--- config.mk ---
export PLATFORM = asap7
export DESIGN_NAME = mem_b_reader
export DESIGN_NICKNAME = d
export VERILOG_FILES = /design/src/rtl/mem_xfer_pkg.sv /design/src/rtl/mem_b_out_stage.sv /design/src/rtl/mem_b_reader.sv
export SDC_FILE = /design/constraint.sdc
export NUM_CORES = 1
export LEC_CHECK = 0
export BUFFER_PORTS_ARGS = -buffer_cell BUFx2_ASAP7_75t_R
export CORE_ASPECT_RATIO = 0.9
export CORE_MARGIN = 0.75
export CORE_UTILIZATION = 50
export CORNER = TC
export CTS_BUF_LIST = BUFx4_ASAP7_75t_R
export CTS_CLUSTER_DIAMETER = 8
export DETAILED_ROUTE_END_ITERATION = 8
export PLACE_DENSITY = 0.79
export SETUP_SLACK_MARGIN = 15.0
export SLEW_MARGIN = 25
export SYNTH_ARGS = -nofsm -noshare
export SYNTH_HDL_FRONTEND = slang
export SYNTH_HIERARCHICAL = 1
export SYNTH_MINIMUM_KEEP_SIZE = 0
export SYNTH_SLANG_ARGS = --single-unit
--- constraint.sdc ---
# times in ps, capacitances in fF
create_clock -name clock -period 250 [get_ports clock]
set_input_delay 25 -clock clock [delete_from_list [all_inputs] [get_ports clock]]
set_output_delay 25 -clock clock [all_outputs]
set_load 0.5 [all_outputs]
--- src/rtl/mem_xfer_pkg.sv ---
// Shared definitions for the memory transfer path: controller state encoding
// and default geometry used by both the write-side and the B readback controllers.
package mem_xfer_pkg;

  localparam int DEF_WORDS  = 4;
  localparam int DEF_DATA_W = 8;
  localparam int DEF_ADDR_W = 2;

  typedef enum logic [2:0] {
    IDLE = 3'd0,
    READ = 3'd1,
    LOAD = 3'd2,
    SEND = 3'd3,
    CSUM = 3'd4,
    FIN  = 3'd5
  } state_t;

endpackage

--- src/rtl/mem_b_out_stage.sv ---
// Output register for the readback stream: holds the presented word, its valid
// flag and its last-beat flag until the consumer accepts it.
module mem_b_out_stage
  import mem_xfer_pkg::*;
#(
  parameter int DATA_W = DEF_DATA_W
) (
  input  logic              clock,
  input  logic              Reset,
  input  logic              load,
  input  logic              last,
  input  logic [DATA_W-1:0] data,
  input  logic              accept,
  output logic [DATA_W-1:0] q_data,
  output logic              q_valid,
  output logic              q_last
);

  // A load wins over an accept on the same edge, so a new beat can follow an
  // accepted one back to back; the word itself is kept after acceptance.
  always_ff @(posedge clock) begin
    if (!Reset) begin
      q_data  <= '0;
      q_valid <= 1'b0;
      q_last  <= 1'b0;
    end else if (load) begin
      q_data  <= data;
      q_valid <= 1'b1;
      q_last  <= last;
    end else if (accept) begin
      q_valid <= 1'b0;
      q_last  <= 1'b0;
    end
  end

endmodule

--- src/rtl/mem_b_reader.sv ---
// Drains memory B from address 0 upward onto a valid/ready stream.
// Optional trailing XOR checksum beat when READBACK_CSUM_EN is defined.
module mem_b_reader
  import mem_xfer_pkg::*;
#(
  parameter int WORDS  = DEF_WORDS,
  parameter int DATA_W = DEF_DATA_W,
  parameter int ADDR_W = DEF_ADDR_W
) (
  input  logic              clock,
  input  logic              Reset,
  input  logic              Start,
  output logic              REB,
  output logic [ADDR_W-1:0] AddrB,
  input  logic [DATA_W-1:0] DataB,
  output logic [DATA_W-1:0] DOut,
  output logic              DValid,
  input  logic              DReady,
  output logic              DLast,
  output logic              Busy,
  output logic              Done,
  output state_t            fsm_state
);

  // Stream handshake: a beat transfers on a rising edge where DValid && DReady;
  // while DValid is high and DReady low, DOut and DLast do not change.

  localparam logic [ADDR_W-1:0] LAST_IDX = ADDR_W'(WORDS - 1);

  state_t            state;
  logic [ADDR_W-1:0] idx;
  logic              accept;
  logic              last_idx;
  logic              stage_load;
  logic              stage_last;
  logic [DATA_W-1:0] stage_data;

`ifdef READBACK_CSUM_EN
  logic [DATA_W-1:0] csum;
`endif

  assign accept    = DValid && DReady;
  assign last_idx  = (idx == LAST_IDX);
  assign fsm_state = state;

  always_comb begin
    stage_load = 1'b0;
    stage_last = 1'b0;
    stage_data = DataB;
    if (state == LOAD) begin
      stage_load = 1'b1;
`ifndef READBACK_CSUM_EN
      stage_last = last_idx;
`endif
    end
`ifdef READBACK_CSUM_EN
    // The checksum beat is loaded on the edge that accepts the last data word.
    if (state == SEND && accept && last_idx) begin
      stage_load = 1'b1;
      stage_last = 1'b1;
      stage_data = csum;
    end
`endif
  end

  always_ff @(posedge clock) begin
    if (!Reset) begin
      state <= IDLE;
      idx   <= '0;
      REB   <= 1'b0;
      AddrB <= '0;
      Busy  <= 1'b0;
      Done  <= 1'b0;
`ifdef READBACK_CSUM_EN
      csum  <= '0;
`endif
    end else begin
      REB  <= 1'b0;
      Done <= 1'b0;
      case (state)
        IDLE: begin
          if (Start) begin
            state <= READ;
            idx   <= '0;
            REB   <= 1'b1;
            AddrB <= '0;
            Busy  <= 1'b1;
`ifdef READBACK_CSUM_EN
            csum  <= '0;
`endif
          end
        end
        READ: state <= LOAD;
        LOAD: begin
          state <= SEND;
`ifdef READBACK_CSUM_EN
          csum  <= csum ^ DataB;
`endif
        end
        SEND: begin
          if (accept) begin
            if (last_idx) begin
`ifdef READBACK_CSUM_EN
              state <= CSUM;
`else
              state <= FIN;
              Done  <= 1'b1;
`endif
            end else begin
              idx   <= idx + 1'b1;
              state <= READ;
              REB   <= 1'b1;
              AddrB <= idx + 1'b1;
            end
          end
        end
        CSUM: begin
          if (accept) begin
            state <= FIN;
            Done  <= 1'b1;
          end
        end
        FIN: begin
          state <= IDLE;
          Busy  <= 1'b0;
        end
        default: begin
          state <= IDLE;
          Busy  <= 1'b0;
        end
      endcase
    end
  end

  mem_b_out_stage #(
    .DATA_W(DATA_W)
  ) u_out_stage (
    .clock  (clock),
    .Reset  (Reset),
    .load   (stage_load),
    .last   (stage_last),
    .data   (stage_data),
    .accept (accept),
    .q_data (DOut),
    .q_valid(DValid),
    .q_last (DLast)
  );

endmodule

==> results of run 1 <==
layout make-up:
class	instances	area [um2]
fillers	140	8.500
multi-input cells	60	5.949
flip-flops and latches	18	5.249
repair buffers	33	2.464
inverters	21	1.021
well taps	34	0.9914
clock buffers	3	0.3062
clock inverters	1	0.05832
through the flow:
| stage | setup WS, ps | utilization, % | cells |
|---|---|---|---|
| final | 36.27 | 65.36 | 170 |
| after floorplan | 42.35 | - | 105 |
| after CTS | 36.40 | 65.36 | 170 |
| after detailed placement | 34.91 | 63.87 | 166 |
| after global placement | 38.02 | 63.87 | 166 |
| after global routing | 29.07 | 65.36 | 170 |
per-layer routing:
metal	global-route usage, %	vias to the layer above
M7	0	-
M4	2.925	19
M1	-	400
M6	0	0
M2	13.37	459
M3	12.93	44
M5	2.846	0
registers in the layout (all words and copies together), names as in the netlist:
| name | count |
|---|---|
| u_out_stage/q_valid | 1 |
| u_out_stage/q_last | 1 |
| idx | 2 |
| REB | 1 |
| u_out_stage/q_data | 8 |
| Busy | 1 |
| Done | 1 |
| fsm_state | 3 |
cells in the mapped netlist:
cell type and count:
NAND2x1 6, AND3x1 1, AOI21x1 3, AO33x2 1, OR3x1 3, BUFx6f 3, OA211x2 2, NAND2x2 1
DFFHQNx1 18, OR2x2 1, INVx1 16, AO21x1 3, AND4x1 4, BUFx3 1, NOR2x1 11, OR5x1 2
AOI221x1 1, OA21x2 10, BUFx12f 1, INVx2 3, INVx3 2, AND5x1 2, AND2x2 9, BUFx2 1
power by group through the flow:
stage                     Sequential (uW)  Clock [uW]  Combinational [uW]
final                                94.8        49.0                31.3
after global routing                 95.0        53.0                33.4
after CTS                            94.8        49.8                31.5
after detailed placement             98.3           0                31.4
after global placement               98.2           0                31.0
after floorplan                      96.7           0                26.5
worst max-delay path, cell delays in order, from the launching register on:
cell and delay [ps]:
DFFHQNx1 72, BUFx3 34, INVx3 12, BUFx2 19
logic make-up after synthesis:
group / Yosys count
AOI/OAI and AO/OA: 20
DFF: 18
and+or+nand+nor: 40
buffers and inverters: 27
worst min-delay path by stage:
stage / from / to / slack, ps / cells after the start
5_1_grt: DataB[7] / u_out_stage/q_data[7]$_SDFFE_PN0P_ / 12 / 3
6_report: DataB[7] / u_out_stage/q_data[7]$_SDFFE_PN0P_ / 13 / 3
4_1_cts: DataB[5] / u_out_stage/q_data[5]$_SDFFE_PN0P_ / 13 / 3
2_1_floorplan: Reset / fsm_state[1]$_SDFFE_PN0P_ / 28 / 1
3_5_place_dp: u_out_stage/q_last$_SDFFE_PN0P_ / u_out_stage/q_last$_SDFFE_PN0P_ / 66 / 2
3_3_place_gp: u_out_stage/q_last$_SDFFE_PN0P_ / u_out_stage/q_last$_SDFFE_PN0P_ / 66 / 2
==> metrics.yaml, run 1 <==
outcome:
  status: "complete, no violations"
critical_path:
  reg2reg_depth: 5
  r2r_start: "fsm_state[1]$_SDFFE_PN0P_"
  path_max_fanout: 6
  crit_end: "fsm_state[0]"
  regToRegEndpoint: "u_out_stage/q_data[0]$_SDFFE_PN0P_"
  start_kind: "flop"
  critPathRequiredTime_ps: 225
  cp-end-kind: "output pin"
  setup.worst_path.start: "fsm_state[0]$_SDFFE_PN0P_"
  worst_ep_arrival_time_ps: 189
  reg2reg_slack_ps: 37
  worstSetupPathType: "flop to output pin"
global_route:
  grt_pass1_vias: 940
  grt_max_degree: 20
  grt_pass1_wl_um: 379
  grtUsageTotal_pct: 6.546
  gr-total-overflow: 0
yosys:
  ys_warn_count: 33
  syn_area_per_cell_um2: 0.1246
  synth_cells: 105
  synth-simple-area-share_pct: 28.54
  synth_compound_area_share_pct: 16.95
  synth.distinct_cells: 24
  synth_fp_nets: 117
  synth_comb_area_leader: "simple AND/OR/NAND/NOR gates"
  ys_seq_area_share_pct: 40.13
  synth.area.top_cells: "DFFHQNx1, OA21x2, NOR2x1, AND2x2, INVx1"
  synth_top_cell_by_area: "DFFHQNx1"
  synth_xor_area_share_pct: 0
  syn_area_um2: 13.08
  synthAdderAreaFrac_pct: 0
  synth-seq-cells: 18
  synth_top_area_share_pct: 40.13
sta:
  rsz0062_at_grt: "no"
  tightest_slew_ps: 64.44
  fmax_ghz: 4.679
  holdWs_ps: 13.17
  setup_violations: 0
  maxSlewViolCount: 0
  setup_tns_ps: 0
  fin_crit_sh_pct: 85.49
  fin_skew_ps: 2.123
  hold_viol_final: 0
  relSlewSlack_pct: 79.86
  min_period_ps: 213.7
power_and_ir_drop:
  power_density_nw_per_um2: 10920
  total_power_uw: 175.2
  p_int_uw: 129.5
  power_frac_comb_pct: 17.9
  switching_power_uw: 45.63
  switching_share_pct: 26.05
  peakVddDrop_mv: 7.835
  p_leak_uw: 0.01488
  power_frac_clock_pct: 28.0
  seqPwrFrac_pct: 54.1
cells_and_area:
  fin_nets: 149
  diodes: 0
  layout_commonest_cell: "BUFx2"
  drive_above_1_share_pct: 48.53
  final_cell_mix: "BUFx2, DFFHQNx1, INVx1"
  syn_to_final_growth_pct: 22.63
  stdcell_area_um2: 16.04
detailed_routing:
  drc_errors: 0
  drtIter0Drc: 14
  routed_wl_um: 212
  wl_m2_um: 82
  wl_m3_um: 103
  drt.antenna.violating_nets: 0
  vias: 922
  wl_m4_um: 14
  routed_via_density: 5.424
  dr.pass1.iters: 3
  dr.max_layer_used: "M5"
  avgRoutedWirePerCell_um: 1.247
floorplan:
  io_pins: 30
  fp.dieArea_um2: 43.76
  die_x_um: 6.890
  initial_utilization_pct: 53.30
  core.rowCount: 17
  core_area_um2: 24.54
  dieHeight_um: 6.351
clock_tree:
  cts_root_buf: "BUFx4"
  h-tree-depth: 1
  cts-resized-gates: 0
  clkTransAtPathRegs_ps: 20
  postCtsSetupRepairBufs: 0
  numCtsBuffers: 3
  clk_latency_ps: 51
  cts_tree: "done"
  cts_sinks: 18
  hold_buffers: 0
  clk_path_buf_depth: 2
placement:
  place.gp.congestion: 0.4897
  dp_hpwl_um: 163.5
  postPlaceCellArea_um2: 15.67
  io_buffers: 29
worst_hold_path:
  hp-class: "input port to flop"
run:
  drv_cap: 0
Power figures use the tool's default switching activity.
==> run 2, diff against run 1 <==
--- a/config.mk
+++ b/config.mk
@@ -5,6 +5,7 @@
 export SDC_FILE = /design/constraint.sdc
 export NUM_CORES = 1
 export LEC_CHECK = 0
+export ABC_AREA = 1
 export BUFFER_PORTS_ARGS = -buffer_cell BUFx2_ASAP7_75t_R
 export CORE_ASPECT_RATIO = 0.9
 export CORE_MARGIN = 0.75
@@ -13,7 +14,7 @@
 export CTS_BUF_LIST = BUFx4_ASAP7_75t_R
 export CTS_CLUSTER_DIAMETER = 8
 export DETAILED_ROUTE_END_ITERATION = 8
-export PLACE_DENSITY = 0.79
+export PLACE_DENSITY = 0.78
 export SETUP_SLACK_MARGIN = 15.0
 export SLEW_MARGIN = 25
 export SYNTH_ARGS = -nofsm -noshare
==> constraint.sdc (replaced) <==
# times in ps, capacitances in fF
create_clock -name clock -period 210 [get_ports clock]
set_input_delay 21 -clock clock [delete_from_list [all_inputs] [get_ports clock]]
set_output_delay 21 -clock clock [all_outputs]
set_load 0.5 [all_outputs]
==> run 2 against run 1 <==
- sequential cell count is the same
- via count grew 10%
- synthesized cell count grew 1.9%
- setup slack lost 25 ps
- non-clock buffer count grew 14
- final cell count grew 14%
- clock skew is essentially flat
- critical path depth is the same
- design area grew 21%
- routed wire length grew 11%
- combinational power grew to 9.1 times the previous value
==> metrics.yaml, run 2 <==
floorplan:
  core.rowCount: 18  # +1
  fp.dieArea_um2: 46.10  # +5.4%
  io_pins: 30  # unchanged
  core_area_um2: 27.03  # +10%
  dieHeight_um: 6.517  # +2.6%
  die_x_um: 7.074  # +2.7%
  initial_utilization_pct: 51.73  # -1.6 points
cells_and_area:
  nFillCells: 131  # -6.4%
  multi_input_comb_area_um2: 7.625  # +28%
  seq_area_um2: 5.278  # +0.56%
  layout_commonest_cell: "BUFx2"
  stdcell_area_um2: 19.39  # +21%
  fin_nets: 170  # +14%
  largest_reg_flops: 8  # unchanged
  top_register: "u_out_stage/q_data"
  final_cell_mix: "BUFx2, INVx1, DFFHQNx1"
  diodes: 0  # unchanged
  syn_to_final_growth_pct: 38.69
  drive_above_1_share_pct: 53.50  # +5.0 points
clock_tree:
  numCtsBuffers: 3  # unchanged
  clkTransAtPathRegs_ps: 21  # about the same
  clk_latency_ps: 51  # about the same
  clk_path_buf_depth: 2  # unchanged
  cts_sinks: 18  # unchanged
  cts_tree: "done"
  h-tree-depth: 1  # unchanged
  cts_root_buf: "BUFx4"
yosys:
  syn_area_per_cell_um2: 0.1307  # +4.9%
  yosysMostFrequentCell: "INVx1"
  ys_warn_count: 33  # unchanged
  synth_top_cell_by_area: "DFFHQNx1"
  ys_seq_area_share_pct: 37.54  # -2.6 points
  synth.distinct_cells: 22  # -8.3%
  synth_ff_type: "DFFHQNx1"
  synth.area.top_cells: "DFFHQNx1, NOR2x2, OAI21x1, NOR2x1, AOI21x1"
  synth-seq-cells: 18  # unchanged
  synth_fp_nets: 119  # +1.7%
  synth_top_area_share_pct: 37.54  # -2.6 points
  synth_async_sr_flop_share_pct: 0  # unchanged
  synth_cells: 107  # +1.9%
  synth_common_cells: "INVx1, DFFHQNx1, NOR2x1"
  syn_area_um2: 13.98  # +6.9%
critical_path:
  cpMaxStageDelayCell: "DFFHQNx2"
  cp-end-kind: "output pin"
  start_kind: "flop"
  max_stage_delay_ps: 74  # +2 ps
  critPathRequiredTime_ps: 189  # -36 ps
  worstSetupPathType: "flop to output pin"
  cp_cell_sequence: "BUFx3 > INVx2 > BUFx2"
  worst_ep_arrival_time_ps: 178  # -11 ps
  path_max_fanout: 4  # -2
detailed_routing:
  routed_via_density: 5.259  # -3.0%
  drt.antenna.violating_nets: 0  # unchanged
  avgRoutedWirePerCell_um: 1.223  # -1.9%
  dr.pass1.iters: 2  # -1
  routed_wl_um: 236  # +11%
  wl_m2_um: 91  # +11%
  drc_errors: 0  # unchanged
  wl_m3_um: 115  # +12%
  vias: 1015  # +10%
  wl_m4_um: 15  # +7.1%
  drtIter0Drc: 1  # -13
power_and_ir_drop:
  power_density_nw_per_um2: 26680  # +140%
  peakVddDrop_mv: 12.88  # +64%
  p_leak_uw: 0.01792  # +20%
sta:
  min_period_ps: 198.5
  setup_tns_ps: 0  # unchanged
  fin_crit_sh_pct: 94.54
  hold_viol_final: 0  # unchanged
  rsz0062_at_grt: "yes"
  setup_violations: 0  # unchanged
  fin_skew_ps: 2.169  # +0.04656 ps
  relSlewSlack_pct: 75.49  # -4.4 points
  tightest_slew_ps: 78.44  # +14.00 ps
  maxSlewViolCount: 0  # unchanged
  fmax_ghz: 5.037
global_route:
  grt_pass1_vias: 1020  # +8.5%
  grtUsageTotal_pct: 6.568  # +0.021 points
  grt_max_degree: 14  # -30%
  grt_pass1_wl_um: 387  # +2.1%
  gr-total-overflow: 0  # unchanged
worst_hold_path:
  hp-class: "input port to flop"
placement:
  io_buffers: 29  # unchanged
  dp_hpwl_um: 177.3  # +8.4%
  postPlaceCellArea_um2: 17.54  # +12%
  place.gp.congestion: 0.4866  # -0.63%
run:
  drv_cap: 0  # unchanged
outcome:
  status: "complete, no violations"
[run 2: cell count changes after synthesis, moves of 3 or more]
cell and delta:
INVx1 +5, OA21x2 -9, OAI21x1 +10, AOI21x1 +5
AND4x1 -4, AND2x2 -5, BUFx6f -3, NOR2x2 +9
[run 2: timing repair]
item / 4_1_cts / 5_1_grt
gates cloned: 0 / 1
pin swaps: 0 / 1
hold endpoints to repair: 8 / 0
hold buffers: 8 / 0
resized for setup: 4 / 7
endpoints found under the setup margin: 12 / 14
setup buffers: 1 / 2
[run 2: logic make-up after synthesis]
logic type      count (synthesis)  share of synthesized area [%]
simple gates                   40                          32.12
buf+inv                        26                          11.68
compound gates                 23                          18.67
flops                          18                          37.54
[run 2: cell type report]
class | instances | area share [%]
Clock inverter | 1 | 0.3008
Multi-Input combinational cell | 63 | 39.32
Timing Repair Buffer | 47 | 19.10
Inverter | 24 | 6.617
Clock buffer | 3 | 1.579
Sequential cell | 18 | 27.22
Tap cell | 36 | 5.414
Timing Repair inverter | 1 | 0.4511
[run 2: per-layer routing]
layer,share of wire (%),vias up,track usage (%)
M1,-,426,-
M2,39,518,13.80
M3,49,49,12.22
M4,6.4,22,2.653
M5,5.9,0,3.728
M6,0,0,0
M7,0,-,0
[run 2: worst paths after layout]
path | start | endpoint | slack, ps | cells past startpoint
max reg2reg | fsm_state[2]$_SDFFE_PN0P_ | u_out_stage/q_data[0]$_SDFFE_PN0P_ | 12 | 5
min | Start | idx[0]$_SDFFE_PN0P_ | 6 | 4
max | fsm_state[0]$_SDFFE_PN0P_ | fsm_state[0] | 11 | 3
min reg2reg | Busy$_SDFFE_PN0P_ | Busy$_SDFFE_PN0P_ | 67 | 2
[run 2: where the power goes]
group / total (uW) / internal, uW / switching, uW
registers: 174 / 158 / 16.4
logic: 284 / 125 / 159
clock network: 59.4 / 27.1 / 32.3
total: 517 / 310 / 207
[run 2: metrics by stage]
step	hold WS [ps]	std cells	total power, uW	util (%)	setup slack [ps]
after CTS	5.845	190	497.8	69.42	8.779
final	6.136	193	517.3	71.74	11.47
after detailed placement	51.62	177	429.3	64.89	8.933
after floorplan	23.56	107	365.1	-	8.076
after global routing	7.736	193	537.5	71.74	5.871
after global placement	51.23	177	425.4	64.89	11.84
[run 2: critical path, delay by kind of cell (launching register included)]
| kind | cells | cell delay, ps |
|---|---|---|
| buf+inv | 3 | 52 |
| flops | 1 | 74 |
